### src/rtl/rv_lsu.sv
// rv_lsu: load/store unit between execute and the data-memory port.
// Illegal accesses trap up front; legal ones run the DMem address/data handshake.
module rv_lsu #(
  parameter logic [31:0] DMEM_BASE = 32'h0000_1000,
  parameter logic [31:0] DMEM_SIZE = 32'h0000_1000
) (
  input  logic        clk,
  input  logic        rst_n,
  input  logic        req_vld,
  output logic        req_rdy,
  input  logic        req_op,
  input  logic [2:0]  req_funct3,
  input  logic [31:0] req_addr,
  input  logic [31:0] req_wdata,
  input  logic [4:0]  req_rd,
  output logic        DMemAddress_vld,
  output logic [31:0] DMemAddress,
  output logic        DMemOp,
  output logic [1:0]  DMemOpSize,
  input  logic        DMemAddress_rsp,
  output logic        DMemWData_vld,
  output logic [31:0] DMemWriteData,
  input  logic [31:0] DMemReadData,
  input  logic        DMemData_rsp,
  output logic        wb_vld,
  output logic [4:0]  wb_rd,
  output logic [31:0] wb_data,
  output logic        done,
  output logic        exc_vld,
  output logic [1:0]  exc_cause,
  output logic [31:0] exc_addr
);
  typedef enum logic [1:0] {IDLE, ADDR, DATA, RESP} lsuState_t;

  // 33-bit window bounds so BASE+SIZE and addr+bytes never wrap.
  localparam logic [32:0] WinLo = {1'b0, DMEM_BASE};
  localparam logic [32:0] WinHi = {1'b0, DMEM_BASE} + {1'b0, DMEM_SIZE};

  lsuState_t   state;
  logic        opReg;
  logic [2:0]  funct3Reg;
  logic [4:0]  rdReg;

  logic        funct3Ok;
  logic        misaligned;
  logic        outOfRange;
  logic        dataDone;
  logic [1:0]  reqSize;
  logic [32:0] accessBytes;
  logic [32:0] accessEnd;
  logic [31:0] storeData;
  logic [31:0] loadExt;

  always_comb begin
    reqSize     = 2'b11;
    accessBytes = 33'd4;
    storeData   = req_wdata;
    funct3Ok    = 1'b1;
    case (req_funct3)
      3'b000, 3'b100: begin
        reqSize     = 2'b00;
        accessBytes = 33'd1;
        storeData   = {24'd0, req_wdata[7:0]};
      end
      3'b001, 3'b101: begin
        reqSize     = 2'b01;
        accessBytes = 33'd2;
        storeData   = {16'd0, req_wdata[15:0]};
      end
      3'b010:  funct3Ok = 1'b1;
      default: funct3Ok = 1'b0;
    endcase
    // Unsigned variants only exist for loads.
    if (req_op && req_funct3[2]) begin
      funct3Ok = 1'b0;
    end
    misaligned = !funct3Ok || (reqSize[0] && req_addr[0]) || (reqSize[1] && req_addr[1]);
    accessEnd  = {1'b0, req_addr} + accessBytes;
    outOfRange = ({1'b0, req_addr} < WinLo) || (accessEnd > WinHi);
  end

  always_comb begin
    case (funct3Reg)
      3'b000:  loadExt = {{24{DMemReadData[7]}}, DMemReadData[7:0]};
      3'b100:  loadExt = {24'd0, DMemReadData[7:0]};
      3'b001:  loadExt = {{16{DMemReadData[15]}}, DMemReadData[15:0]};
      3'b101:  loadExt = {16'd0, DMemReadData[15:0]};
      default: loadExt = DMemReadData;
    endcase
  end

  // DMemData_rsp only counts in ADDR when the address phase completes in the same cycle.
  assign dataDone = ((state == ADDR) && DMemAddress_rsp && DMemData_rsp)
                 || ((state == DATA) && DMemData_rsp);

  always_ff @(posedge clk or negedge rst_n) begin
    if (!rst_n) begin
      state           <= IDLE;
      req_rdy         <= 1'b1;
      opReg           <= 1'b0;
      funct3Reg       <= 3'd0;
      rdReg           <= 5'd0;
      DMemAddress_vld <= 1'b0;
      DMemAddress     <= 32'd0;
      DMemOp          <= 1'b0;
      DMemOpSize      <= 2'b00;
      DMemWData_vld   <= 1'b0;
      DMemWriteData   <= 32'd0;
      wb_vld          <= 1'b0;
      wb_rd           <= 5'd0;
      wb_data         <= 32'd0;
      done            <= 1'b0;
      exc_vld         <= 1'b0;
      exc_cause       <= 2'b00;
      exc_addr        <= 32'd0;
    end else begin
      done    <= 1'b0;
      exc_vld <= 1'b0;
      wb_vld  <= 1'b0;
      case (state)
        IDLE: begin
          if (req_vld) begin
            opReg     <= req_op;
            funct3Reg <= req_funct3;
            rdReg     <= req_rd;
            req_rdy   <= 1'b0;
            if (misaligned || outOfRange) begin
              state     <= RESP;
              done      <= 1'b1;
              exc_vld   <= 1'b1;
              exc_cause <= misaligned ? 2'b01 : 2'b10;
              exc_addr  <= req_addr;
            end else begin
              state           <= ADDR;
              DMemAddress_vld <= 1'b1;
              DMemAddress     <= req_addr;
              DMemOp          <= req_op;
              DMemOpSize      <= reqSize;
              DMemWData_vld   <= req_op;
              DMemWriteData   <= req_op ? storeData : 32'd0;
            end
          end
        end
        ADDR: begin
          if (DMemAddress_rsp) begin
            state           <= DATA;
            DMemAddress_vld <= 1'b0;
          end
        end
        RESP: begin
          state   <= IDLE;
          req_rdy <= 1'b1;
        end
        default: ;
      endcase
      // Completion overrides the ADDR->DATA move when both phases finish together.
      if (dataDone) begin
        state           <= RESP;
        done            <= 1'b1;
        DMemAddress_vld <= 1'b0;
        DMemAddress     <= 32'd0;
        DMemOp          <= 1'b0;
        DMemOpSize      <= 2'b00;
        DMemWData_vld   <= 1'b0;
        DMemWriteData   <= 32'd0;
        if (!opReg) begin
          wb_data <= loadExt;
          wb_rd   <= rdReg;
          wb_vld  <= (rdReg != 5'd0);
        end
      end
    end
  end

endmodule

### config.mk
export PLATFORM = ihp-sg13g2
export DESIGN_NAME = rv_lsu
export DESIGN_NICKNAME = d
export VERILOG_FILES = /design/src/rtl/rv_lsu.sv
export SDC_FILE = /design/constraint.sdc
export NUM_CORES = 1
export LEC_CHECK = 0
export BUFFER_PORTS_ARGS = -buffer_cell sg13g2_buf_2
export CAP_MARGIN = 10
export CORE_UTILIZATION = 35
export DETAILED_ROUTE_END_ITERATION = 8
export PLACE_DENSITY = 0.59
export SLEW_MARGIN = 20
export SYNTH_ARGS = -nofsm -noshare
export SYNTH_HDL_FRONTEND = slang
export SYNTH_SLANG_ARGS = --single-unit
### constraint.sdc
create_clock -name clk -period 3.2 [get_ports clk]
set_clock_uncertainty 0.2 [all_clocks]
set_input_delay 0.32 -clock clk [delete_from_list [all_inputs] [get_ports clk]]
set_output_delay 0.32 -clock clk [all_outputs]
set_load 0.01 [all_outputs]
==> results of run 1 <==
-- cell families after synthesis --
group	after synthesis	synth area share, %
muxes	105	14.9
DFF	154	58.5
and+or+nand+nor	201	14.7
AOI/OAI and AO/OA	73	5.67
buffers and inverters	58	6.06
xor gates and xnor gates	2	0.225
-- registers in the layout, summed over array words and instances (netlist names), 2 cells and up --
name and flops:
rdReg 5, exc_addr 32, DMemAddress 32, state 2, DMemWriteData 32, DMemOpSize 2
wb_data 32, wb_rd 5, funct3Reg 3, exc_cause 2
-- cells in the mapped netlist (all sizes together), types with 3 or more instances --
cell type,n
and3,21
mux2,105
nand2,27
dfrbpq,154
nor2b,4
inv,12
and2,86
nand3,5
nor2,21
nand2b,3
or2,4
nor4,9
a21oi,28
o21ai,28
nand4,7
buf,46
a221oi,5
nor3,9
or4,3
a21o,10
-- layout make-up --
class	count	area (sq um)	area share (%)
inverters	12	65.3	0.362
clock buffers	49	1500	8.32
multi-input cells	381	4580	25.3
flip-flops and latches	154	7540	41.8
clock inverters	6	32.7	0.181
repair buffers	416	4340	24.0
-- worst max-delay path by stage --
stage,from,end,slack (ns)
after floorplan,req_addr[13],exc_addr[10],1.25
after global placement,req_addr[13],exc_addr[0],0.70
after detailed placement,req_addr[13],exc_addr[0],0.62
after CTS,req_addr[13],exc_addr[4],0.65
after global routing,req_addr[13],exc_addr[4],0.45
final,req_addr[13],exc_addr[4],0.63
-- power groups by stage --
stage / clock network (W) / logic (W) / registers (W)
6_report: 0.00214 / 0.00143 / 0.00349
5_1_grt: 0.00226 / 0.00156 / 0.00355
4_1_cts: 0.00217 / 0.00144 / 0.00350
3_5_place_dp: 0 / 0.00137 / 0.00351
3_3_place_gp: 0 / 0.00135 / 0.00352
2_1_floorplan: 0 / 0.000805 / 0.00354
-- through the flow --
stage                     setup slack [ns]  power, W
after floorplan                       1.25   0.00435
after CTS                            0.648   0.00711
final                                0.625   0.00706
after detailed placement             0.618   0.00488
after global placement               0.701   0.00487
after global routing                 0.450   0.00736
-- layer usage --
metal / routed length (microns) / vias to the layer above / share of wire, % / GRT usage, %
Metal5: 0 / - / 0 / 0
Metal4: 21 / 0 / 0.068 / 0
Metal3: 14900 / 8 / 48 / 13.9
Metal2: 15900 / 2586 / 52 / 18.3
Metal1: - / 3011 / - / -
-- timing repair --
item                      4_1_cts  5_1_grt
setup buffers                   0        0
hold endpoints to repair      104        1
gates resized for setup         0        0
hold buffers                   93        1
-- placed cells by master, fill, tap and decap left out, types with 3 or more instances in the layout --
cell type / count
inv_1: 18
buf_16: 16
nand2_1: 26
buf_2: 255
o21ai_1: 28
nand2b_1: 3
nor3_1: 9
or2_1: 3
buf_8: 33
nor2b_1: 4
a21oi_1: 28
a21o_1: 9
nor2_1: 19
nor4_1: 7
dlygate4sd3_1: 94
and3_1: 21
and2_1: 86
a221oi_1: 5
or4_1: 3
buf_1: 66
nand4_1: 7
dfrbpq_1: 154
mux2_2: 8
nand3_1: 5
mux2_1: 97
-- worst max-delay path: cells and delay by family --
family	cells	cell delay [ns]
buf+inv	3	0.75
mux	2	0.39
compound gates	1	0.49
simple gates	4	0.67
==> impl_metrics.yaml, run 1 <==
sta:
  fin_crit_ns: 2.57
  rsz0062_at_grt: "false"
  whs_ns: 0.0149
  finalSetupTns_ns: 0
  slew_headroom_pct: 79.0
  setup_viol: 0
  finalMaxSlewViolations: 0
  fmax_mhz: 388
  hold_viol_final: 0
  tightest_slew_ns: 0.526
  finalCritPeriodShare_pct: 80.5
  drv_fanout: 1
global_routing:
  grt_use_total_pct: 7.95
  grt_antenna_before_repair: 0
  overflow: 0
  grt_pass1_wl_mm: 46.4
  grt_pass1_vias: 6413
  grt_max_degree: 17
yosys:
  synth.avg_cell_area_sq_um: 21.8
  yosys.area.top_type_share_pct: 58.5
  synth_warnings: 1
  synthCells: 593
  synth_cell_types: 34
  yosysSeqAreaShare_pct: 58.5
  netlist_area_sq_mm: 0.0129
  synth_area_leaders: "dfrbpq_1, mux2_1, and2_1, buf_16, and3_1"
  ys_seq_elements: 154
  synth_area_leader_cell: "dfrbpq_1"
  synthesis.nets: 703
  synthFlopType: "dfrbpq_1"
cts:
  cts_tree: "done"
  path_clk_slew_ns: 0.03
  insertion_delay_ns: 0.37
  cts_buffers: 49
  cts_htree_levels: 5
  cts_num_sinks: 154
  cts_root_buf: "buf_8"
  cts_max_path_buffers: 3
power_and_ir_drop:
  power_density_mw_per_mm2: 391
  power_frac_seq_pct: 49.5
  leakagePower_nw: 1290
  internal_power_w: 0.00555
  ir_drop_v: 0.00428
  pwr-share-clk_pct: 30.3
  p_sw_share_pct: 21.3
  combPwrFrac_pct: 20.2
  p_sw_w: 0.00151
worst_setup_path:
  path_class: "input port to flip-flop"
  r2r_setup_slack_ns: 1.35
  cpPeakStageDelay_ns: 0.49
  path_max_fanout: 7
  critPathArrivalTime_ns: 2.62
  critPathLaunchType: "input port"
  rr_endpoint: "DMemWriteData[2]"
  crit_path_end_kind: "flip-flop"
  cp_slowest_cell: "a221oi_1"
  required_ns: 3.25
  crit_chain: "dlygate4sd3_1 > buf_2 > nand4_1 > nor4_2 > nand3_1 > mux2_1 > nand3_1 > a221oi_1 > buf_1 > mux2_2"
  r2r-start: "state[1]"
  crit_top_cell: "nand3_1"
  r2r_cells: 8
die:
  start_util_pct: 35.7
  core.rowCount: 50
  tap-cell-count: 0
  die_x_microns: 227
  die_y_microns: 227
  ios: 254
  die_area_sq_mm: 0.0515
  coreArea_sq_mm: 0.0362
drt:
  vias_per_cell: 5.51
  drtPass1Iterations: 4
  via_count: 5605
  postRouteAntennaNets: 0
  wl_per_cell_microns: 30.2
  drtIter0Drc: 227
  wl_mm: 30.8
  drc_errors: 0
min_path:
  hp-class: "input port to asynchronous set/reset pin"
placed_design:
  hpwl_mm: 23.2
  postPlaceCellArea_sq_mm: 0.0150
  io_buffer_count: 253
  routabilityCongestion: 0.594
  dp_cells: 869
cells_and_area:
  fillCellCount: 2000
  layout.cells.non_filler: 1018
  drive_above_1_share_pct: 31.4
  fin_nets: 1124
  final_cell_area_sq_mm: 0.0181
  utilization_pct: 49.9
  area_growth_pct: 40.0
  antenna_cells: 0
run_status:
  outcome: "finished with violations"
  violations: "fanout limit"
run:
  maxCapViolCount: 0
Note: power is estimated with default switching activity, not from simulation.
==> run 2, diff against run 1 <==
==> constraint.sdc (replaced) <==
create_clock -name clk -period 2.65 [get_ports clk]
set_clock_uncertainty 0.2 [all_clocks]
set_input_delay 0.265 -clock clk [delete_from_list [all_inputs] [get_ports clk]]
set_output_delay 0.265 -clock clk [all_outputs]
set_load 0.01 [all_outputs]
==> impl_metrics.yaml, run 2 (synthesized netlist as in run 1, its figures left out) <==
cts:
  path_clk_slew_ns: 0.02
  cts_max_path_buffers: 3
  cts_root_buf: "buf_8"
  cts_num_sinks: 154
  insertion_delay_ns: 0.37
  cts_setup_buffers: 0
  cts_tree: "done"
  cts_buffers: 49
  cts_htree_levels: 5
worst_setup_path:
  path_max_fanout: 7
  crit_path_end_kind: "flip-flop"
  r2r-start: "state[1]"
  path_class: "input port to flip-flop"
  r2r_cells: 9
  required_ns: 2.70
  cp-endpoint: "DMemAddress_vld"
  critPathArrivalTime_ns: 2.52
  critPathLaunchType: "input port"
  startpoint: "req_addr[13]"
  r2r_setup_slack_ns: 0.82
  rr_endpoint: "DMemWriteData[14]"
sta:
  finalSetupTns_ns: 0
  slew_headroom_pct: 82.2
  setup_viol: 0
  rsz0062_at_grt: "false"
  worst_slack_ns: 0.175
  fin_crit_ns: 2.48
  finalCritPeriodShare_pct: 93.4
  tightest_slew_ns: 0.445
  drv_fanout: 1
  finalMaxSlewViolations: 0
  hold_viol_final: 0
  fmax_mhz: 404
power_and_ir_drop:
  leakagePower_nw: 1280
  ir_drop_v: 0.00518
  power_density_mw_per_mm2: 465
placed_design:
  dp_slack_ns: 0.296
  routabilityCongestion: 0.600
  postPlaceCellArea_sq_mm: 0.0151
  io_buffer_count: 253
  hpwl_mm: 23.2
global_routing:
  grt_pass1_wl_mm: 46.6
  use_metal4_pct: 0
  top_usage_layer: "Metal2"
  grt_use_total_pct: 7.99
  overflow: 0
  grt_pass1_vias: 6411
  use_metal2_pct: 18.4
  grt_max_degree: 17
  metal3_usage_pct: 13.9
  grt_antenna_before_repair: 0
cells_and_area:
  area_growth_pct: 42.6
  seq_area_sq_mm: 0.00754
  final_cell_area_sq_mm: 0.0184
  drive_above_1_share_pct: 31.1
  final_common_cell: "buf_2"
  fillCellCount: 1969
  final_cell_mix: "buf_2, dfrbpq_1, dlygate4sd3_1"
  multiInputGateArea_sq_mm: 0.00458
  fin_nets: 1147
  antenna_cells: 0
drt:
  wl_mm: 31.2
  via_count: 5775
  drtIter0Drc: 236
  postRouteAntennaNets: 0
  vias_per_cell: 5.55
  wl_per_cell_microns: 30.0
  drc_errors: 0
  drtPass1Iterations: 4
die:
  die_y_microns: 227
  tap-cell-count: 0
  core.rowCount: 50
  start_util_pct: 35.7
  die_area_sq_mm: 0.0515
  ios: 254
  die_x_microns: 227
  coreArea_sq_mm: 0.0362
min_path:
  hold_depth: 1
  hp-class: "flip-flop to flip-flop"
run_status:
  outcome: "finished with violations"
  violations: "fanout limit"
run:
  maxCapViolCount: 0
## run 2: how the worst min path moves through the flow
stage / slack, ns / startpoint / endpoint
finish: 0.07 / DMemAddress[26] / DMemAddress[26]
global route: 0.09 / DMemAddress[30] / DMemAddress[30]
CTS: 0.08 / DMemAddress[19] / DMemAddress[19]
detailed placement: 0.07 / DMemAddress[30] / DMemAddress[30]
global placement: 0.07 / DMemAddress[22] / DMemAddress[22]
floorplan: 0.09 / DMemAddress[13] / DMemAddress[13]
## run 2: power breakdown
group	switching (W)	internal (W)
Combinational	0.000815	0.000938
Clock	0.000791	0.00179
Sequential	0.000222	0.00400
Total	0.00183	0.00673
## run 2: per-layer routing
metal	vias to the layer above	routed length, microns
Metal3	49	15200
Metal4	0	262
Metal1	3055	-
Metal2	2671	15700
Metal5	-	0
## run 2: worst max-delay path: stages
cell and delay, ns:
dlygate4sd3_1 0.35, buf_2 0.11, nand4_1 0.19, nor4_2 0.18, nand3_1 0.15, mux2_1 0.16, nand3_1 0.14, or4_1 0.26
buf_1 0.17, a221oi_1 0.14, dlygate4sd3_1 0.40
## run 2: area by class of cell
type                            count  share of cell area [%]
Clock inverter                      6                   0.177
Timing Repair Buffer              439                    25.4
Clock buffer                       49                    8.17
Multi-Input combinational cell    381                    24.9
Inverter                           12                   0.355
Sequential cell                   154                    41.0
## run 2: metrics by stage
step	utilization [%]	hold slack, ns	power (W)	cells
2_1_floorplan	-	0.0857	0.00525	593
3_3_place_gp	41.6	0.0672	0.00588	875
3_5_place_dp	41.6	0.0699	0.00589	875
4_1_cts	50.8	0.0770	0.00860	1041
5_1_grt	50.8	0.0854	0.00891	1041
6_report	50.8	0.0723	0.00856	1041
## run 2: timing repair
action,in CTS,in global routing
hold buffers,111,0
gates resized for setup,0,0
endpoints found under the hold margin,123,0
==> run 3, diff against run 2 <==
--- a/config.mk
+++ b/config.mk
@@ -5,11 +5,12 @@
 export SDC_FILE = /design/constraint.sdc
 export NUM_CORES = 1
 export LEC_CHECK = 0
-export BUFFER_PORTS_ARGS = -buffer_cell sg13g2_buf_2
 export CAP_MARGIN = 10
 export CORE_UTILIZATION = 35
 export DETAILED_ROUTE_END_ITERATION = 8
-export PLACE_DENSITY = 0.59
+export DONT_BUFFER_PORTS = 1
+export PLACE_DENSITY = 0.51
+export SKIP_LAST_GASP = 1
 export SLEW_MARGIN = 20
 export SYNTH_ARGS = -nofsm -noshare
 export SYNTH_HDL_FRONTEND = slang
==> impl_metrics.yaml, run 3 (synthesized netlist as in run 1, its figures left out) <==
sta:
  hold_viol_final: 1
  drv_fanout: 1
  fin_crit_ns: 2.03
  fmax_mhz: 492
  setup_viol: 0
  whs_ns: -0.00254
  finalCritPeriodShare_pct: 76.7
  rsz0062_at_grt: "false"
  tightest_slew_ns: 0.473
  finalSetupTns_ns: 0
  slew_headroom_pct: 81.1
  finalMaxSlewViolations: 0
placed_design:
  hpwl_mm: 21.0
  io_buffer_count: 0
  dp_cells: 591
  routabilityCongestion: 0.588
cts:
  cts_buffers: 49
  cts_htree_levels: 5
  cts_setup_buffers: 0
  path_clk_slew_ns: 0.03
  cts_tree: "done"
  cts_root_buf: "buf_8"
  cts_hold_buf: 114
  cts-resized-gates: 0
  cts_max_path_buffers: 3
  cts_num_sinks: 154
  insertion_delay_ns: 0.37
drt:
  wl_metal2_mm: 16.0
  wl_mm: 31.1
  postRouteAntennaNets: 0
  wl_metal4_microns: 286
  metal3WireLength_mm: 14.8
  via_count: 5085
  drtPass1Iterations: 4
  top_layer_used: "Metal5"
  drtIter0Drc: 205
  vias_per_cell: 6.46
  wl_per_cell_microns: 39.6
  drc_errors: 0
cells_and_area:
  fin_nets: 893
  final_common_cell: "dfrbpq_1"
  area_growth_pct: 25.2
  antenna_cells: 0
  layout.cells.non_filler: 787
  drive_above_1_share_pct: 9.02
  final_cell_mix: "dfrbpq_1, dlygate4sd3_1, mux2_1"
worst_setup_path:
  crit_path_end_kind: "flip-flop"
  required_ns: 2.70
  path_max_fanout: 7
  path_class: "input port to flip-flop"
  path_delay_family: "simple AND/OR/NAND/NOR gates"
  critPathBufInv: 2
  critPathLaunchType: "input port"
  crit_top_cell: "nand3_1"
  crit_chain: "nand4_1 > nor4_2 > nand3_1 > mux2_1 > nand3_1 > or4_1 > buf_4 > a221oi_1 > dlygate4sd3_1"
  r2r_setup_slack_ns: 0.75
  cpPeakStageDelay_ns: 0.40
  r2r-start: "state[1]"
  rr_endpoint: "DMemWriteData[25]"
  cp_slowest_cell: "dlygate4sd3_1"
  critPathArrivalTime_ns: 2.08
  r2r_cells: 10
run_status:
  outcome: "finished with violations"
  violations: "hold timing, fanout limit"
global_routing:
  overflow: 0
  grt_max_degree: 69
  grt_antenna_before_repair: 2
  grt_use_total_pct: 7.76
  grt_pass1_wl_mm: 44.2
  grt_pass1_vias: 5395
min_path:
  hp-class: "input port to flip-flop"
  hold_depth: 3
  hp-start: "req_funct3[1]"
  hold_end: "exc_cause[0]"
die:
  die_y_microns: 227
  tap-cell-count: 0
  die_area_sq_mm: 0.0515
  core.rowCount: 50
  coreArea_sq_mm: 0.0362
  ios: 254
  die_x_microns: 227
  start_util_pct: 35.7
power_and_ir_drop:
  ir_drop_v: 0.00389
  leakagePower_nw: 1390
  power_density_mw_per_mm2: 510
  power_w: 0.00824
run:
  maxCapViolCount: 0
[run 3: cell types whose count changed in the layout (fill, tap and decap cells not counted), sizes merged]
cell | previous run | this run
buf | 377 | 120
dlygate4sd3 | 111 | 114
[run 3: worst register-to-register path, stage delays in order (launching register included)]
cell and delay (ns):
dfrbpq_1 0.24, nor2b_1 0.06, and2_1 0.08, or2_1 0.12, nand2_1 0.16, buf_1 0.17, and3_1 0.15, buf_1 0.16
buf_1 0.21, and2_1 0.13, mux2_1 0.09
[run 3: final cells by class]
class	instances	area, sq um
inverters	12	65.3
clock buffers	49	1500
repair buffers	185	2430
fillers	2049	20000
clock inverters	6	32.7
flip-flops and latches	154	7540
multi-input cells	381	4580
[run 3: report_power, final]
part	internal (W)	switching, W
Sequential	0.00400	0.000427
Combinational	0.000685	0.000513
Clock	0.00180	0.000812
[run 3: routing by layer]
layer	up-vias	track usage, %
Metal1	2550	-
Metal2	2470	18.2
Metal3	63	13.3
Metal4	2	0
Metal5	-	0
[run 3: worst max path at each step]
stage,slack [ns],start,end,cells after the start
final,0.62,req_addr[13],DMemAddress_vld,9
after global routing,0.50,req_addr[4],DMemAddress_vld,9
after CTS,0.30,rst_n,DMemAddress[27],1
after detailed placement,0.33,req_addr[13],exc_addr[3],9
after global placement,0.40,req_addr[13],DMemWriteData[21],9
after floorplan,0.76,req_addr[13],exc_addr[10],9
[run 3: stage by stage]
stage               util, %  area (sq um)  hold slack [ns]  setup slack [ns]
finish                 44.6         16200         -0.00254             0.617
global route           44.6         16200           0.0169             0.498
CTS                    44.1         16000          0.00145             0.296
detailed placement     34.7         12600            0.109             0.330
global placement       34.7         12600            0.103             0.398
floorplan                 -         12900           0.0857             0.757
